--- src/rtl/exec_mem_pkg.sv ---
// Shared constants for the execute/memory slice and the upstream control decoder.
// The ALU opcode encoding is defined once here so both sides agree on it.
package exec_mem_pkg;

    localparam int DATA_W = 32;

    localparam logic [2:0] ALU_AND = 3'b000;
    localparam logic [2:0] ALU_OR  = 3'b001;
    localparam logic [2:0] ALU_ADD = 3'b010;
    localparam logic [2:0] ALU_SUB = 3'b110;
    localparam logic [2:0] ALU_SLT = 3'b111;

endpackage

--- src/rtl/exec_mem_unit_alu_core.sv ---
// Combinational 32-bit ALU with zero flag.
// Opcodes not listed in the package produce a zero result.
module alu_core
    import exec_mem_pkg::*;
(
    input  logic [DATA_W-1:0] i_a,
    input  logic [DATA_W-1:0] i_b,
    input  logic [2:0]        i_op,
    output logic [DATA_W-1:0] o_result,
    output logic              o_zero
);

    logic              w_slt;
    logic [DATA_W-1:0] w_result;

    assign w_slt = ($signed(i_a) < $signed(i_b));

    always_comb begin
        w_result = '0;
        case (i_op)
            ALU_AND: w_result = i_a & i_b;
            ALU_OR:  w_result = i_a | i_b;
            ALU_ADD: w_result = i_a + i_b;
            ALU_SUB: w_result = i_a - i_b;
            ALU_SLT: w_result = {{(DATA_W-1){1'b0}}, w_slt};
            default: w_result = '0;
        endcase
    end

    assign o_result = w_result;
    assign o_zero   = (w_result == '0);

endmodule

--- src/rtl/exec_mem_unit.sv ---
// Execute/memory slice: ALU, branch-target adder and word-addressed data memory.
// The memory is indexed by the ALU result; byte-offset and upper address bits are ignored.
module exec_mem_unit
    import exec_mem_pkg::*;
#(
    parameter int MEM_WORDS = 64
)
(
    input  logic              clk,
    input  logic              rst,
    input  logic [DATA_W-1:0] alu_a,
    input  logic [DATA_W-1:0] alu_b,
    input  logic [2:0]        alu_control,
    output logic [DATA_W-1:0] alu_out,
    output logic              zero,
    input  logic [DATA_W-1:0] pc_plus4,
    input  logic [DATA_W-1:0] branch_offset,
    output logic [DATA_W-1:0] branch_target,
    input  logic              mem_write,
    input  logic              mem_read,
    input  logic [DATA_W-1:0] write_data,
    output logic [DATA_W-1:0] read_data
);

    localparam int ADDR_BITS = $clog2(MEM_WORDS);

    logic [DATA_W-1:0]    r_mem [MEM_WORDS];
    logic [ADDR_BITS-1:0] w_idx;
    logic                 w_unused_addr;

    alu_core u_alu_core (
        .i_a      (alu_a),
        .i_b      (alu_b),
        .i_op     (alu_control),
        .o_result (alu_out),
        .o_zero   (zero)
    );

    assign branch_target = pc_plus4 + {branch_offset[DATA_W-3:0], 2'b00};

    assign w_idx = alu_out[ADDR_BITS+1:2];

    // Aliasing is intentional: these bits take no part in addressing.
    assign w_unused_addr = ^{alu_out[DATA_W-1:ADDR_BITS+2], alu_out[1:0],
                             branch_offset[DATA_W-1:DATA_W-2]};

    // Every word is cleared while reset is high, which also discards any pending write.
    always_ff @(posedge clk or posedge rst) begin
        if (rst) begin
            for (int i = 0; i < MEM_WORDS; i++) begin
                r_mem[i] <= '0;
            end
        end else if (mem_write) begin
            r_mem[w_idx] <= write_data;
        end
    end

    assign read_data = mem_read ? r_mem[w_idx] : '0;

endmodule

--- config.mk ---
export PLATFORM = ihp-sg13g2
export DESIGN_NAME = exec_mem_unit
export DESIGN_NICKNAME = d
export VERILOG_FILES = /design/src/rtl/exec_mem_pkg.sv /design/src/rtl/exec_mem_unit_alu_core.sv /design/src/rtl/exec_mem_unit.sv
export SDC_FILE = /design/constraint.sdc
export NUM_CORES = 2
export LEC_CHECK = 0
export ABC_AREA = 1
export BUFFER_PORTS_ARGS = -buffer_cell sg13g2_buf_2
export CAP_MARGIN = 20
export CORE_ASPECT_RATIO = 0.75
export CORE_UTILIZATION = 55
export CTS_BUF_LIST = sg13g2_buf_4
export DETAILED_ROUTE_END_ITERATION = 8
export PLACE_DENSITY = 0.83
export SLEW_MARGIN = 5
export SYNTH_ARGS = -nofsm -noshare
export SYNTH_HDL_FRONTEND = slang
export SYNTH_SLANG_ARGS = --single-unit
--- constraint.sdc ---
create_clock -name clk -period 48.3 [get_ports clk]
set_clock_uncertainty 0.1 [all_clocks]
set_input_delay 2.415 -clock clk [delete_from_list [all_inputs] [get_ports clk]]
set_output_delay 2.415 -clock clk [all_outputs]
set_load 0.03 [all_outputs]
==> impl_metrics.ini <==
[sta]
period_share_pct = 20.54
post-route-worst-setup-slack_ns = 38.38
rsz0062_at_grt = no
worstMarginPinSlew_ns = 0.9272
drv_fanout = 1
whs_ns = 0.1926
fin_crit_ns = 9.922
max_freq_mhz = 100.8
drv_slew = 0
hold_violations = 0
slew_headroom_pct = 63.02
setup_violations = 0
setup_tns_ns = 0

[layout]
final_cells = 11370
drive_gt1_share_pct = 7.113
nets = 11380
final_core_util_pct = 59.77
fin_area_um2 = 181300
largest_reg_flops = 2048
regMostFlops = r_mem
diodes = 0
synthToLayoutAreaGrowth_pct = 8.114
top_regs = r_mem (2048)

[detailed_routing]
vias = 85470
drt_iter0_drc = 8038
remaining_drc_errors = 0
avgRoutedWirePerCell_um = 37.54
viasPerCell = 7.515
wirelength_um = 427000
detail-route-antenna-nets = 0
firstDrtPassIters = 6

[power]
clock_power_share_pct = 18.6
seqPwrFrac_pct = 70.6
p_switching_mw = 0.8066
internal-power_mw = 3.167
totalPowerFinal_mw = 3.983
p_leak_nw = 8654
peakVddDrop_uv = 850.1
switching_share_pct = 20.25
cellPowerDensity_nw_per_um2 = 21.96
p_comb_share_pct = 10.8

[floorplan]
design.portCount = 264
die_h_um = 513.2
taps = 0
fp-row-count = 126
coreArea_um2 = 303400
initial_utilization_pct = 55.29
dieWidth_um = 672.7
die_area_um2 = 345200

[global_route]
gr-total-overflow = 0
track_usage_pct = 15.24
antenna_found_initial = 2
grt_pass1_wl_um = 630200
grt_pass1_vias = 82080
grt_max_degree = 17

[hold_path]
hold_path_startpoint = r_mem[901]$_DFFE_PP0P_
hold_class = reg -> reg

[setup_path]
criticalPathCategory = in -> out
cp_max_fo = 8
worstSetupEndpointType = primary output
crit_start = alu_a[1]
worstPathRequired_ns = 45.79
r2r-start = r_mem[1162]$_DFFE_PP0P_
critical_path_arrival_ns = 7.41
timing.critical_path.from_type = primary input

[placement]
gp_congestion = 0.5439
dpl_cell_area_um2 = 174600
dp_slack_ns = 38.57
numPortBuffers = 257
dpl.hpwl_um = 326100
dp.cells = 10820

[status]
violations = fanout limit
status = complete, but fails checks

[synthesis]
synth_seq_area_share_pct = 59.83
yosysWarningCount = 1
syn_nets = 10070
synth_area_um2 = 167700
synthesis.instances = 9906
ys_types = 34
synth_seq_cells = 2048
avgSynthCellArea_um2 = 16.93

[clocking]
cts_buffers = 389
postCtsSetupRepairBufs = 0
path_clk_slew_ns = 0.05
postCtsHoldBufs = 0
tritoncts = done
cts_root_buffer = buf_4
htreeDepth = 6
cts.path.max_buffers = 4
cts_resized = 0
worstSkewPairLatency_ns = 0.72
clock_sinks = 2048

[flow_run]
maxCapViolCount = 0
[power by group through the flow]
| stage | combinational, mW | clock, mW | sequential (mW) |
|---|---|---|---|
| 2_1_floorplan | 0.278 | 0 | 3.10 |
| 3_3_place_gp | 0.391 | 0 | 2.82 |
| 3_5_place_dp | 0.415 | 0 | 2.84 |
| 4_1_cts | 0.418 | 0.714 | 2.81 |
| 5_1_grt | 0.471 | 0.780 | 2.82 |
| 6_report | 0.431 | 0.741 | 2.81 |
[routing by layer]
metal	global-route usage (%)	vias to the layer above	wire [um]
Metal5	0.1082	-	2212
Metal2	33.84	41670	183700
Metal4	1.498	181	39080
Metal1	-	38570	-
Metal3	26.19	5053	201900
[final timing paths]
kind,to,slack [ns],cells after the start
worst max-delay path,read_data[7],38.38,25
worst min-delay path,r_mem[901]$_DFFE_PP0P_,0.19,2
worst max register to register,r_mem[1162]$_DFFE_PP0P_,47.70,2
worst min register to register,r_mem[901]$_DFFE_PP0P_,0.19,2
max in group asynchronous,r_mem[1753]$_DFFE_PP0P_,43.21,14
min in group asynchronous,r_mem[1380]$_DFFE_PP0P_,1.90,2
[worst max-delay path, cell delays in order]
cell	delay, ns
buf_2	0.08
xor2_1	0.20
nand2_2	0.12
nand2_1	0.05
nand2b_1	0.08
nand3_1	0.06
and2_1	0.10
nand2_1	0.08
nand3_1	0.06
nand3_1	0.26
nor2_1	0.14
nand2_1	0.65
inv_1	0.40
buf_1	0.30
buf_1	0.29
buf_1	0.29
buf_1	0.32
buf_1	0.29
buf_1	0.28
a22oi_1	0.13
nand4_1	0.14
a22oi_1	0.15
nand4_1	0.24
and2_1	0.14
buf_2	0.12
[synth_stat cells (all sizes together)]
cell type / n / area [um^2]
nand2: 2482 / 18220
a221oi: 119 / 1727
nor2b: 23 / 223.2
xor2: 19 / 275.8
nand3: 105 / 952.6
nand3b: 4 / 50.80
nor4: 40 / 435.5
nor2: 136 / 1081
nand2b: 40 / 395.5
or2: 28 / 254.0
inv: 241 / 1341
xnor2: 20 / 290.3
buf: 981 / 7328
and2: 177 / 1606
nor3: 5 / 52.62
dfrbpq: 2048 / 100300
o21ai: 2128 / 19310
a21o: 2 / 25.40
nand4: 67 / 729.4
a22oi: 915 / 9926
a21oi: 285 / 2613
and3: 41 / 520.7
[cell families after synthesis]
kind of cell    synth area share, %
compound gates                20.04
simple gates                  14.63
flops                         59.83
buf+inv                       5.170
xor+xnor                     0.3376
[cells in the final DEF (no fill, tap or decap), types with 67 or more instances in the layout]
| master | count |
|---|---|
| a21oi_1 | 280 |
| a221oi_1 | 119 |
| a22oi_1 | 915 |
| and2_1 | 177 |
| buf_1 | 1635 |
| buf_2 | 257 |
| buf_4 | 401 |
| dfrbpq_1 | 2048 |
| inv_1 | 346 |
| nand2_1 | 2424 |
| nand3_1 | 105 |
| nand4_1 | 67 |
| nor2_1 | 110 |
| o21ai_1 | 2128 |
[cell type report]
type | count | area [um^2]
fillers | 14900 | 122000
inverters | 241 | 1341
repair buffers | 1892 | 14200
multi-input cells | 6636 | 58720
flip-flops and latches | 2048 | 100300
clock buffers | 401 | 5821
clock inverters | 156 | 919.9
(Power assumes the default switching activity.)
